**src/rtl/vga_rx_monitor.sv**
```systemverilog
// VGA receive-side monitor: measures sync timing, tracks pixel position, classifies
// pixel colours and locks once two consecutive frames show identical timing.
module vga_rx_monitor #(
  parameter logic [11:0] bgColor = 12'h00f,
  parameter logic [11:0] fgColor = 12'hf00
) (
  input  logic        clk,
  input  logic        resetn,
  input  logic        pix_en,
  input  logic        hsync,
  input  logic        vsync,
  input  logic [3:0]  R,
  input  logic [3:0]  G,
  input  logic [3:0]  B,
  output logic [9:0]  px_x,
  output logic [9:0]  px_y,
  output logic        px_valid,
  output logic        px_is_fg,
  output logic        px_is_bg,
  output logic [11:0] h_total,
  output logic [11:0] h_sync_w,
  output logic [11:0] v_total,
  output logic [11:0] v_sync_w,
  output logic        locked,
  output logic        frame_start,
  output logic        err,
  output logic [1:0]  dbg_state
);

  typedef enum logic [1:0] {
    ST_SEARCH  = 2'd0,
    ST_MEASURE = 2'd1,
    ST_LOCKED  = 2'd2
  } state_t;

  state_t      r_state;
  logic        r_hs, r_hs_d, r_vs, r_vs_d;
  logic [11:0] r_rgb;
  logic [11:0] r_hcnt, r_hlow, r_vcnt, r_vlow;
  logic [11:0] r_h_total, r_h_sync_w, r_v_total, r_v_sync_w;
  logic [9:0]  r_px_x, r_px_y;
  logic        r_y_arm;
  logic        r_px_valid, r_px_is_fg, r_px_is_bg, r_frame_start, r_locked, r_err;
  logic [11:0] r_ref_ht, r_ref_vt;
  logic        r_ht_valid, r_vt_valid, r_line_bad;

  logic        w_hs_fall, w_hs_rise, w_vs_fall, w_vs_rise, w_pix_on;
  logic [11:0] w_ht_new;
  logic        w_line_diff, w_frame_clean, w_lock_miss;

  function automatic logic [11:0] sat12(input logic [11:0] v);
    return (v == 12'hfff) ? v : v + 12'd1;
  endfunction

  function automatic logic [9:0] sat10(input logic [9:0] v);
    return (v == 10'h3ff) ? v : v + 10'd1;
  endfunction

  // Edges compare the newest registered sample against the one before it.
  assign w_hs_fall     = r_hs_d & ~r_hs;
  assign w_hs_rise     = ~r_hs_d & r_hs;
  assign w_vs_fall     = r_vs_d & ~r_vs;
  assign w_vs_rise     = ~r_vs_d & r_vs;
  assign w_pix_on      = r_hs & r_vs & (r_rgb != 12'h000);
  assign w_ht_new      = sat12(r_hcnt);
  assign w_line_diff   = w_hs_fall & r_ht_valid & (w_ht_new != r_ref_ht);
  assign w_frame_clean = ~r_line_bad & ~w_line_diff;
  assign w_lock_miss   = (w_hs_fall & (w_ht_new != r_ref_ht)) |
                         (w_vs_fall & (r_vcnt != r_ref_vt));

  always_ff @(posedge clk or negedge resetn) begin
    if (!resetn) begin
      r_state       <= ST_SEARCH;
      r_hs          <= 1'b1;
      r_hs_d        <= 1'b1;
      r_vs          <= 1'b1;
      r_vs_d        <= 1'b1;
      r_rgb         <= 12'd0;
      r_hcnt        <= 12'd0;
      r_hlow        <= 12'd0;
      r_vcnt        <= 12'd0;
      r_vlow        <= 12'd0;
      r_h_total     <= 12'd0;
      r_h_sync_w    <= 12'd0;
      r_v_total     <= 12'd0;
      r_v_sync_w    <= 12'd0;
      r_px_x        <= 10'd0;
      r_px_y        <= 10'd0;
      r_y_arm       <= 1'b0;
      r_px_valid    <= 1'b0;
      r_px_is_fg    <= 1'b0;
      r_px_is_bg    <= 1'b0;
      r_frame_start <= 1'b0;
      r_locked      <= 1'b0;
      r_err         <= 1'b0;
      r_ref_ht      <= 12'd0;
      r_ref_vt      <= 12'd0;
      r_ht_valid    <= 1'b0;
      r_vt_valid    <= 1'b0;
      r_line_bad    <= 1'b0;
    end else begin
      r_px_valid    <= 1'b0;
      r_px_is_fg    <= 1'b0;
      r_px_is_bg    <= 1'b0;
      r_frame_start <= 1'b0;
      if (pix_en) begin
        r_hs   <= hsync;
        r_hs_d <= r_hs;
        r_vs   <= vsync;
        r_vs_d <= r_vs;
        r_rgb  <= {R, G, B};

        if (w_hs_fall) begin
          r_hcnt    <= 12'd0;
          r_h_total <= w_ht_new;
          r_hlow    <= 12'd1;
        end else begin
          r_hcnt <= sat12(r_hcnt);
          if (!r_hs) r_hlow <= sat12(r_hlow);
        end
        if (w_hs_rise) r_h_sync_w <= r_hlow;

        // A line start coincident with the frame start is line 1 of the new frame.
        if (w_vs_fall) begin
          r_vcnt        <= w_hs_fall ? 12'd1 : 12'd0;
          r_vlow        <= w_hs_fall ? 12'd1 : 12'd0;
          r_v_total     <= r_vcnt;
          r_frame_start <= 1'b1;
        end else if (w_hs_fall) begin
          r_vcnt <= sat12(r_vcnt);
          if (!r_vs) r_vlow <= sat12(r_vlow);
        end
        if (w_vs_rise) r_v_sync_w <= r_vlow;

        r_px_x <= w_hs_rise ? 10'd0 : sat10(r_px_x);
        if (w_vs_rise) r_y_arm <= 1'b1;
        if (w_hs_rise) begin
          if (r_y_arm || w_vs_rise) begin
            r_px_y  <= 10'd0;
            r_y_arm <= 1'b0;
          end else begin
            r_px_y <= sat10(r_px_y);
          end
        end

        r_px_valid <= w_pix_on;
        r_px_is_fg <= w_pix_on && (r_rgb == fgColor);
        r_px_is_bg <= w_pix_on && (r_rgb == bgColor) && (bgColor != fgColor);

        case (r_state)
          ST_SEARCH: begin
            if (w_vs_fall) begin
              r_state    <= ST_MEASURE;
              r_ht_valid <= 1'b0;
              r_vt_valid <= 1'b0;
              r_line_bad <= 1'b0;
            end
          end
          ST_MEASURE: begin
            if (w_hs_fall) begin
              r_ref_ht   <= w_ht_new;
              r_ht_valid <= 1'b1;
              if (w_line_diff) r_line_bad <= 1'b1;
            end
            // The line closed on this sample belongs to the frame ending here.
            if (w_vs_fall) begin
              if (w_frame_clean && r_vt_valid && (r_vcnt == r_ref_vt)) begin
                r_state  <= ST_LOCKED;
                r_locked <= 1'b1;
              end
              r_ref_vt   <= r_vcnt;
              r_vt_valid <= w_frame_clean;
              r_line_bad <= 1'b0;
            end
          end
          ST_LOCKED: begin
            if (w_lock_miss) begin
              r_state  <= ST_SEARCH;
              r_locked <= 1'b0;
              r_err    <= 1'b1;
            end
          end
          default: begin
            r_state  <= ST_SEARCH;
            r_locked <= 1'b0;
          end
        endcase
      end
    end
  end

  assign px_x        = r_px_x;
  assign px_y        = r_px_y;
  assign px_valid    = r_px_valid;
  assign px_is_fg    = r_px_is_fg;
  assign px_is_bg    = r_px_is_bg;
  assign h_total     = r_h_total;
  assign h_sync_w    = r_h_sync_w;
  assign v_total     = r_v_total;
  assign v_sync_w    = r_v_sync_w;
  assign locked      = r_locked;
  assign frame_start = r_frame_start;
  assign err         = r_err;
  assign dbg_state   = r_state;

endmodule
```
**config.mk**
```make
export PLATFORM = ihp-sg13g2
export DESIGN_NAME = vga_rx_monitor
export DESIGN_NICKNAME = d
export VERILOG_FILES = /design/src/rtl/vga_rx_monitor.sv
export SDC_FILE = /design/constraint.sdc
export NUM_CORES = 1
export LEC_CHECK = 0
export BUFFER_PORTS_ARGS = -buffer_cell sg13g2_buf_2
export CAP_MARGIN = 5
export CORE_AREA = 30 30 188 191
export DETAILED_ROUTE_END_ITERATION = 8
export DIE_AREA = 0 0 218 221
export PLACE_DENSITY = 0.86
export SLEW_MARGIN = 15
export SYNTH_ARGS = -nofsm -noshare
export SYNTH_HDL_FRONTEND = slang
export SYNTH_SLANG_ARGS = --single-unit
```
**constraint.sdc**
```tcl
create_clock -name clk -period 4.75 [get_ports clk]
set_input_delay 0.7125 -clock clk [delete_from_list [all_inputs] [get_ports clk]]
set_output_delay 0.7125 -clock clk [all_outputs]
set_load 0.1 [all_outputs]
```
==> impl_metrics.json, run 1 <==
{
  "cts_setup_buffers": 0,
  "cts_buffers": 49,
  "placement.cell_area_um2": 16040,
  "grt_usage": 0.07798,
  "htreeDepth": 5,
  "routed_wl_um": 28490,
  "synth_warnings": 1,
  "die_w_um": 218,
  "path_max_fanout": 7,
  "synth-seq-cells": 168,
  "grt-ovfl-total": 0,
  "synth_common_cells": "dfrbpq_1 (168), nand2_1 (81), o21ai_1 (71)",
  "worstSetupPathType": "reg -> reg",
  "yosysUniqueCellTypes": 33,
  "synthesis.area_um2": 15380,
  "syn_nets": 889,
  "syn_area_per_cell_um2": 17.64,
  "cts_resized": 0,
  "initial_core_util": 0.6153,
  "finClkSkew_ns": 0.006273,
  "layout-drive-gt1-share": 0.1451,
  "grt_max_degree": 17,
  "maxSlewViolCount": 0,
  "relSlewSlack": 0.8145,
  "crit_arrival_ns": 2.41,
  "io_pins": 93,
  "finalHoldViolCount": 0,
  "period_share": 0.4537,
  "route.detailed.drc": 0,
  "synth-simple-area-share": 0.1755,
  "fin_crit_ns": 2.155,
  "path_clk_slew_ns": 0.03,
  "powerDensity_nw_per_um2": 270.8,
  "cp-end-kind": "flop",
  "grt_pass1_vias": 6727,
  "critPathLaunchType": "flop",
  "dieArea_um2": 48180,
  "clockRootBuffer": "buf_8",
  "synth.largest_area_cell": "dfrbpq_1",
  "clkSinkCount": 168,
  "synth-xor-area-share": 0.03586,
  "postLayoutCoreUtil": 0.7037,
  "rsz0062_at_grt": "no",
  "synth-compound-area-share": 0.1086,
  "p_leak_nw": 584.4,
  "drt_first_pass_iters": 5,
  "rows": 42,
  "cts_tree": "done",
  "worstSkewPairLatency_ns": 0.37,
  "portBuffers": 92,
  "n_tap_cell": 0,
  "synth_comb_area_leader": "simple AND/OR/NAND/NOR gates",
  "fmax_mhz": 464.0,
  "drv_fanout": 1,
  "place.gp.congestion": 0.5246,
  "dp_hpwl_um": 20770,
  "violations": "fanout limit",
  "synthCells": 872,
  "setup_tns_ns": 0,
  "worst_pin_slew_ns": 0.4652,
  "ant_nets": 0,
  "synthTopCellsByArea": "dfrbpq_1 (54%), mux2_1 (8.3%), o21ai_1 (4.2%)",
  "viasPerCell": 6.590,
  "peakVddDrop_mv": 2.832,
  "finalSetupViolCount": 0,
  "vias": 6722,
  "grt_pass1_wl_um": 44630,
  "syn_to_final_growth_pct": 14.36,
  "drtIter0Drc": 401,
  "wl_per_cell_um": 27.93,
  "required_ns": 5.00,
  "hold_path_class": "reg -> reg",
  "yosysMostFrequentCell": "dfrbpq_1",
  "ys_seq_area_frac": 0.5351,
  "core_um2": 25000,
  "r2r_slack_ns": 2.59,
  "cts_buffer_depth": 3,
  "cts_hold_buf": 0,
  "antennaDiodeCount": 0,
  "yosys-mux-area-fraction": 0.08258,
  "cap_violations": 0,
  "finalNetCount": 1031,
  "antenna_found_initial": 0,
  "status": "finished with violations",
  "synth_top_area_frac": 0.5351,
  "die_h_um": 221,
  "finalInstanceArea_um2": 17590,
  "ys.flop_type": "dfrbpq_1"
}
## logic make-up after synthesis
| group | count (synthesis) |
|---|---|
| XOR/XNOR | 38 |
| AND/OR/NAND/NOR | 306 |
| flip-flops | 168 |
| buffers and inverters | 120 |
| multiplexers | 70 |
| AO/OA/AOI/OAI | 170 |
## worst max-delay path: stages, from the launching register on
cell	delay [ns]
dfrbpq_1	0.21
nand4_1	0.35
nor4_1	0.44
buf_1	0.23
nand3_1	0.12
a221oi_1	0.17
nand3_1	0.23
a221oi_1	0.19
a21o_1	0.10
## worst paths after layout
path                            depth (start not counted)         from            to
max in group asynchronous                               6       resetn      r_rgb[1]
worst max-delay path                                    8    r_hcnt[9]  dbg_state[1]
worst min register to register                          2  v_total[10]   v_total[10]
worst min-delay path                                    2  v_total[10]   v_total[10]
min in group asynchronous                               1       resetn     r_vlow[2]
worst max register to register                          8    r_hcnt[9]  dbg_state[1]
## power breakdown
| group | total, mW | switching (mW) | internal, mW |
|---|---|---|---|
| combinational | 0.889 | 0.625 | 0.265 |
| clock | 1.46 | 0.456 | 1.00 |
| sequential | 2.41 | 0.163 | 2.25 |
| total | 4.76 | 1.24 | 3.52 |
## placed cells by master (no fill, tap or decap), types with 9 or more instances in the layout
| cell type | netlist | layout |
|---|---|---|
| dfrbpq_1 | 168 | 168 |
| buf_2 | 15 | 92 |
| nand2_1 | 81 | 81 |
| buf_1 | 48 | 75 |
| o21ai_1 | 71 | 71 |
| mux2_1 | 70 | 70 |
| nor2_1 | 68 | 68 |
| a21oi_1 | 61 | 61 |
| inv_1 | 44 | 52 |
| nand3_1 | 38 | 38 |
| buf_8 | 5 | 33 |
| xnor2_1 | 27 | 27 |
| nor3_1 | 21 | 21 |
| nand4_1 | 21 | 21 |
| and2_1 | 16 | 16 |
| buf_16 | 0 | 16 |
| a22oi_1 | 15 | 15 |
| nand2b_1 | 14 | 14 |
| a21o_1 | 13 | 13 |
| nor4_1 | 11 | 11 |
| xor2_1 | 11 | 11 |
| nor2b_1 | 9 | 9 |
## through the flow
step	hold WS [ns]	std cells	setup slack, ns	total power [mW]
finish	0.2814	1020	2.595	4.763
global route	0.2961	1020	2.428	4.924
CTS	0.2833	1020	2.622	4.777
detailed placement	0.2759	963	2.456	3.309
global placement	0.2725	963	2.547	3.282
floorplan	0.2696	872	2.873	3.117
## layout make-up
cell class / count / area (um2)
Clock buffer: 49 / 1504
Sequential cell: 168 / 8230
Fill cell: 1121 / 7406
Multi-Input combinational cell: 584 / 6193
Clock inverter: 8 / 43.55
Inverter: 44 / 239.5
Timing Repair Buffer: 167 / 1379
## per-layer routing
layer   track usage  wire length, um  share of wire
Metal5            0                0              0
Metal4     0.002008              969          0.034
Metal3       0.1195            12190           0.43
Metal2       0.1998            15330           0.54
Note: power is estimated with default switching activity, not from simulation.
==> run 2, diff against run 1 <==
Settings changed: CORE_AREA 30 30 188 191 to 30 30 202 205, DIE_AREA 0 0 218 221 to 0 0 232 235, PLACE_DENSITY 0.86 to 0.77.
Clock period 4.75 ns to 1.9 ns, I/O delays scaled along.
==> run 2 against run 1 <==
Clock-buffer cell count unchanged. First-iteration DRC count decreased by 5.5%. Utilization decreased by 11 points. Global-route usage decreased by 0.91 points. Die area increased by 13%. Worst setup slack got worse by 2.4 ns. Via count decreased by 0.67%. Design area increased by 1.0%. Largest cell class unchanged. Cell count increased by 2.2%. Critical path depth increased by 1. Sequential share of layout area decreased by 0.48 points. Critical path type unchanged. The run still ends with fanout limit unresolved.
==> impl_metrics.json, run 2 (synthesis results as in run 1) <==
{
  "grt_pass1_vias": 6738,
  "layout-drive-gt1-share": 0.1468,
  "relSlewSlack": 0.8714,
  "final_common_cell": "dfrbpq_1",
  "clkSinkCount": 168,
  "cp-end-kind": "flop",
  "io_pins": 93,
  "drtIter0Drc": 379,
  "route.detailed.drc": 0,
  "p_clk_frac": 0.307,
  "fin_crit_ns": 1.730,
  "worst_pin_slew_ns": 0.3224,
  "cts_buffers": 49,
  "critPathLaunchType": "flop",
  "antenna_found_initial": 0,
  "place.gp.congestion": 0.5198,
  "drt_first_pass_iters": 5,
  "portBuffers": 92,
  "routed_wl_um": 28190,
  "grt_pass1_wl_um": 44320,
  "required_ns": 2.15,
  "finalNetCount": 1053,
  "cap_violations": 0,
  "path_max_fanout": 7,
  "antennaDiodeCount": 0,
  "n_tap_cell": 0,
  "p_sw_mw": 3.093,
  "fin_ws_ns": 0.1702,
  "finClkSkew_ns": 0.005772,
  "peakVddDrop_mv": 13.92,
  "p_int_mw": 8.814,
  "netSwitchingFraction": 0.2597,
  "htreeDepth": 5,
  "final_cell_mix": "dfrbpq_1 (168), buf_2 (96), buf_1 (92), nand2_1 (81), o21ai_1 (71)",
  "period_share": 0.9104,
  "cts_tree": "done",
  "status": "finished with violations",
  "path_clk_slew_ns": 0.03,
  "syn_to_final_growth_pct": 15.55,
  "dp_slack_ns": 0.1150,
  "die_w_um": 232,
  "clockRootBuffer": "buf_8",
  "viasPerCell": 6.408,
  "worstSetupPathType": "reg -> reg",
  "finalHoldViolCount": 0,
  "cts_buffer_depth": 3,
  "fmax_mhz": 578.1,
  "die_h_um": 235,
  "crit_arrival_ns": 1.98,
  "rows": 46,
  "setup_tns_ns": 0,
  "ant_nets": 0,
  "combPwrFrac": 0.189,
  "powerDensity_nw_per_um2": 670.0,
  "vias": 6677,
  "dp_hpwl_um": 21250,
  "violations": "fanout limit",
  "grt_max_degree": 17,
  "finalSetupViolCount": 0,
  "hold_path_class": "in -> reg",
  "cts_hold_buf": 0,
  "grt_usage": 0.06890,
  "core_um2": 29800,
  "p_leak_nw": 867.5,
  "maxSlewViolCount": 0,
  "grt-ovfl-total": 0,
  "drv_fanout": 1,
  "worst_hold_slack_ns": 0.04901,
  "wl_per_cell_um": 27.05,
  "worstSkewPairLatency_ns": 0.37,
  "rsz0062_at_grt": "no",
  "dieArea_um2": 54520,
  "initial_core_util": 0.5162,
  "p_seq_frac": 0.504,
  "fillers": 1519
}
## run 2: cell types whose count changed in the layout (fill, tap and decap cells not counted), sizes merged
cell  change
buf      +22
## run 2: power by group through the flow
stage	Sequential [mW]	Combinational [mW]	Clock, mW
floorplan	6.77	1.02	0
global route	6.08	2.41	3.85
global placement	6.02	2.23	0
detailed placement	6.04	2.25	0
CTS	6.00	2.26	3.70
finish	6.00	2.25	3.66
## run 2: worst paths after layout
path                                  from     endpoint  slack, ns  cells past startpoint
worst max-delay path             r_hcnt[2]   r_vt_valid       0.17                      9
min in group asynchronous           resetn    r_vcnt[3]       0.27                      2
worst min-delay path                 vsync         r_vs       0.05                      2
worst max register to register   r_hcnt[2]   r_vt_valid       0.17                      9
max in group asynchronous           resetn  r_ref_ht[8]       1.18                      4
worst min register to register  h_total[6]   h_total[6]       0.28                      2
## run 2: area by class of cell
type                       count  area (um2)  share of cell area
clock buffer                  49        1504             0.08464
clock inverter                 8       43.55            0.002450
inverter                      44       239.5             0.01348
multi-input combinational    584        6193              0.3484
sequential                   168        8230              0.4631
timing repair buffer         189        1562             0.08790
## run 2: routing by layer
layer | wire length [um] | part of all wire | GRT usage | vias to the layer above
Metal1 | - | - | - | 3478
Metal2 | 14730 | 0.52 | 0.1750 | 3018
Metal3 | 12470 | 0.44 | 0.1080 | 181
Metal4 | 993 | 0.035 | 0.0002414 | 0
Metal5 | 0 | 0 | 0 | -
## run 2: worst max-delay path: stages, from the launching register on
cell      delay [ns]
dfrbpq_1        0.23
nand3_1         0.24
nor4_2          0.23
mux2_1          0.15
nand4_1         0.15
a221oi_1        0.14
nand3_1         0.19
buf_1           0.12
nand2b_2        0.05
a21o_1          0.10
## run 2: timing repair
action	4_1_cts	5_1_grt
setup endpoints to repair	0	4
endpoints found under the hold margin	0	0
setup buffers	0	2
resized for setup	0	1
## run 2: per-stage QoR
step / area (um2) / total power [mW] / cells / util
floorplan: 15380 / 7.792 / 872 / -
global placement: 16210 / 8.252 / 983 / 0.5439
detailed placement: 16210 / 8.292 / 983 / 0.5439
CTS: 17750 / 11.96 / 1040 / 0.5958
global route: 17770 / 12.33 / 1042 / 0.5965
finish: 17770 / 11.91 / 1042 / 0.5965
==> run 3, diff against run 2 <==
Settings changed: CAP_MARGIN 5 to 0, HOLD_SLACK_MARGIN set to 0.06.
==> run 3 against run 2 <==
The run still ends with fanout limit unresolved. Non-clock buffer count up 1. Fmax shrank 1.2%. Die area unchanged. Utilization up 0.055 points. Worst setup slack worse by 0.021 ns. Global-route usage barely moved. Sequential power about the same. Power barely moved. Wire length about the same. Critical endpoint unchanged. Largest cell class unchanged. Highest routed layer unchanged.
==> impl_metrics.json, run 3 (synthesis results as in run 1) <==
{
  "path_max_fanout": 7,
  "wl_per_cell_um": 27.03,
  "finalSetupViolCount": 0,
  "r2r_cells": 9,
  "cp-end-kind": "flop",
  "route.detailed.drc": 0,
  "critPathLaunchType": "flop",
  "p_leak_nw": 867.1,
  "final_cell_mix": "dfrbpq_1 (168), buf_2 (96), buf_1 (92), nand2_1 (81), o21ai_1 (71)",
  "violations": "fanout limit",
  "finalHoldViolCount": 0,
  "p_total_mw": 11.91,
  "crit_arrival_ns": 2.00,
  "r2r_end": "r_vt_valid",
  "hold_path_class": "in -> reg",
  "cap_violations": 0,
  "layout-drive-gt1-share": 0.1467,
  "ant_nets": 0,
  "regToRegStartpoint": "r_hcnt[2]",
  "syn_to_final_growth_pct": 15.65,
  "relSlewSlack": 0.8714,
  "cts_tree": "done",
  "finClkSkew_ns": 0.005794,
  "rsz0062_at_grt": "no",
  "antenna_found_initial": 0,
  "final_common_cell": "dfrbpq_1",
  "clkSinkCount": 168,
  "setup_tns_ns": 0,
  "fmax_mhz": 571.1,
  "period_share": 0.9216,
  "cts_buffer_depth": 3,
  "hold_end": "r_hs",
  "worst_pin_slew_ns": 0.3224,
  "portBuffers": 92,
  "required_ns": 2.15,
  "maxSlewViolCount": 0,
  "peakVddDrop_mv": 13.40,
  "clockRootBuffer": "buf_8",
  "htreeDepth": 5,
  "fillers": 1518,
  "core_um2": 29800,
  "viasPerCell": 6.426,
  "die_w_um": 232,
  "drtIter0Drc": 371,
  "io_pins": 93,
  "grt_max_degree": 17,
  "status": "finished with violations",
  "dp_hpwl_um": 21250,
  "n_tap_cell": 0,
  "grt_pass1_wl_um": 44370,
  "grt-ovfl-total": 0,
  "drv_fanout": 1,
  "worstHoldStart": "hsync",
  "drt_first_pass_iters": 4,
  "routed_wl_um": 28190,
  "grt_pass1_vias": 6740,
  "initial_core_util": 0.5162,
  "place.gp.congestion": 0.5198,
  "fin_crit_ns": 1.751,
  "antennaDiodeCount": 0,
  "finalNetCount": 1054,
  "rows": 46,
  "worstSkewPairLatency_ns": 0.37,
  "cts_buffers": 49,
  "r2r_slack_ns": 0.15,
  "path_clk_slew_ns": 0.03,
  "worstHoldPathCells": 2,
  "vias": 6702,
  "grt_usage": 0.06897,
  "powerDensity_nw_per_um2": 669.4,
  "worstSetupPathType": "reg -> reg",
  "dieArea_um2": 54520,
  "die_h_um": 235
}
run 3: changes by cell type in the layout (fill, tap and decap cells not counted), sizes merged:
cell / previous run / this run
dlygate4sd3: 0 / 1
run 3: worst max-delay path, cell delays in order (launching register included):
cell	delay (ns)
dfrbpq_1	0.23
nand3_1	0.24
buf_1	0.15
nor2_1	0.19
a221oi_1	0.14
a221oi_1	0.21
nand3_1	0.19
buf_1	0.12
nand2b_2	0.05
a21o_1	0.10
run 3: metal layers:
layer | track usage | wire length, um | vias to the layer above
Metal5 | 0 | 0 | -
Metal3 | 0.1080 | 12520 | 178
Metal4 | 0.0002414 | 980 | 0
Metal1 | - | - | 3482
Metal2 | 0.1753 | 14690 | 3042
run 3: repair_timing:
action,CTS,global route
setup endpoints to repair,0,4
hold buffers,1,0
setup buffers,0,2
hold endpoints to repair,1,0
gates resized for setup,0,1
run 3: layout make-up:
| class | instances | area, um2 | share of cell area |
|---|---|---|---|
| clock inverters | 8 | 43.55 | 0.002448 |
| clock buffers | 49 | 1504 | 0.08456 |
| flip-flops and latches | 168 | 8230 | 0.4627 |
| multi-input cells | 584 | 6193 | 0.3481 |
| repair buffers | 190 | 1579 | 0.08874 |
| inverters | 44 | 239.5 | 0.01346 |
run 3: metrics by stage:
step	instance area, um2	std cells	utilization	setup slack [ns]	hold slack [ns]
finish	17790	1043	0.5970	0.1489	0.07213
global route	17790	1043	0.5970	0.003794	0.06036
CTS	17770	1041	0.5964	0.1084	0.06224
detailed placement	16210	983	0.5439	0.1150	0.2760
global placement	16210	983	0.5439	0.1624	0.2728
floorplan	15380	872	-	0.2713	0.2696
run 3: how the worst max path moves through the flow:
stage                   start            to  slack (ns)
finish              r_hcnt[2]    r_vt_valid        0.15
global route        r_hcnt[0]    r_vt_valid       0.004
CTS                 r_hcnt[5]    r_vt_valid        0.11
detailed placement  r_hcnt[5]    r_vt_valid        0.11
global placement    r_hcnt[5]  dbg_state[1]        0.16
floorplan             px_y[4]       px_y[6]        0.27
run 3: power breakdown:
part | total [mW] | switching (mW) | internal, mW
combinational | 2.25 | 1.57 | 0.679
sequential | 6.00 | 0.376 | 5.63
clock | 3.66 | 1.15 | 2.51
total | 11.9 | 3.09 | 8.82
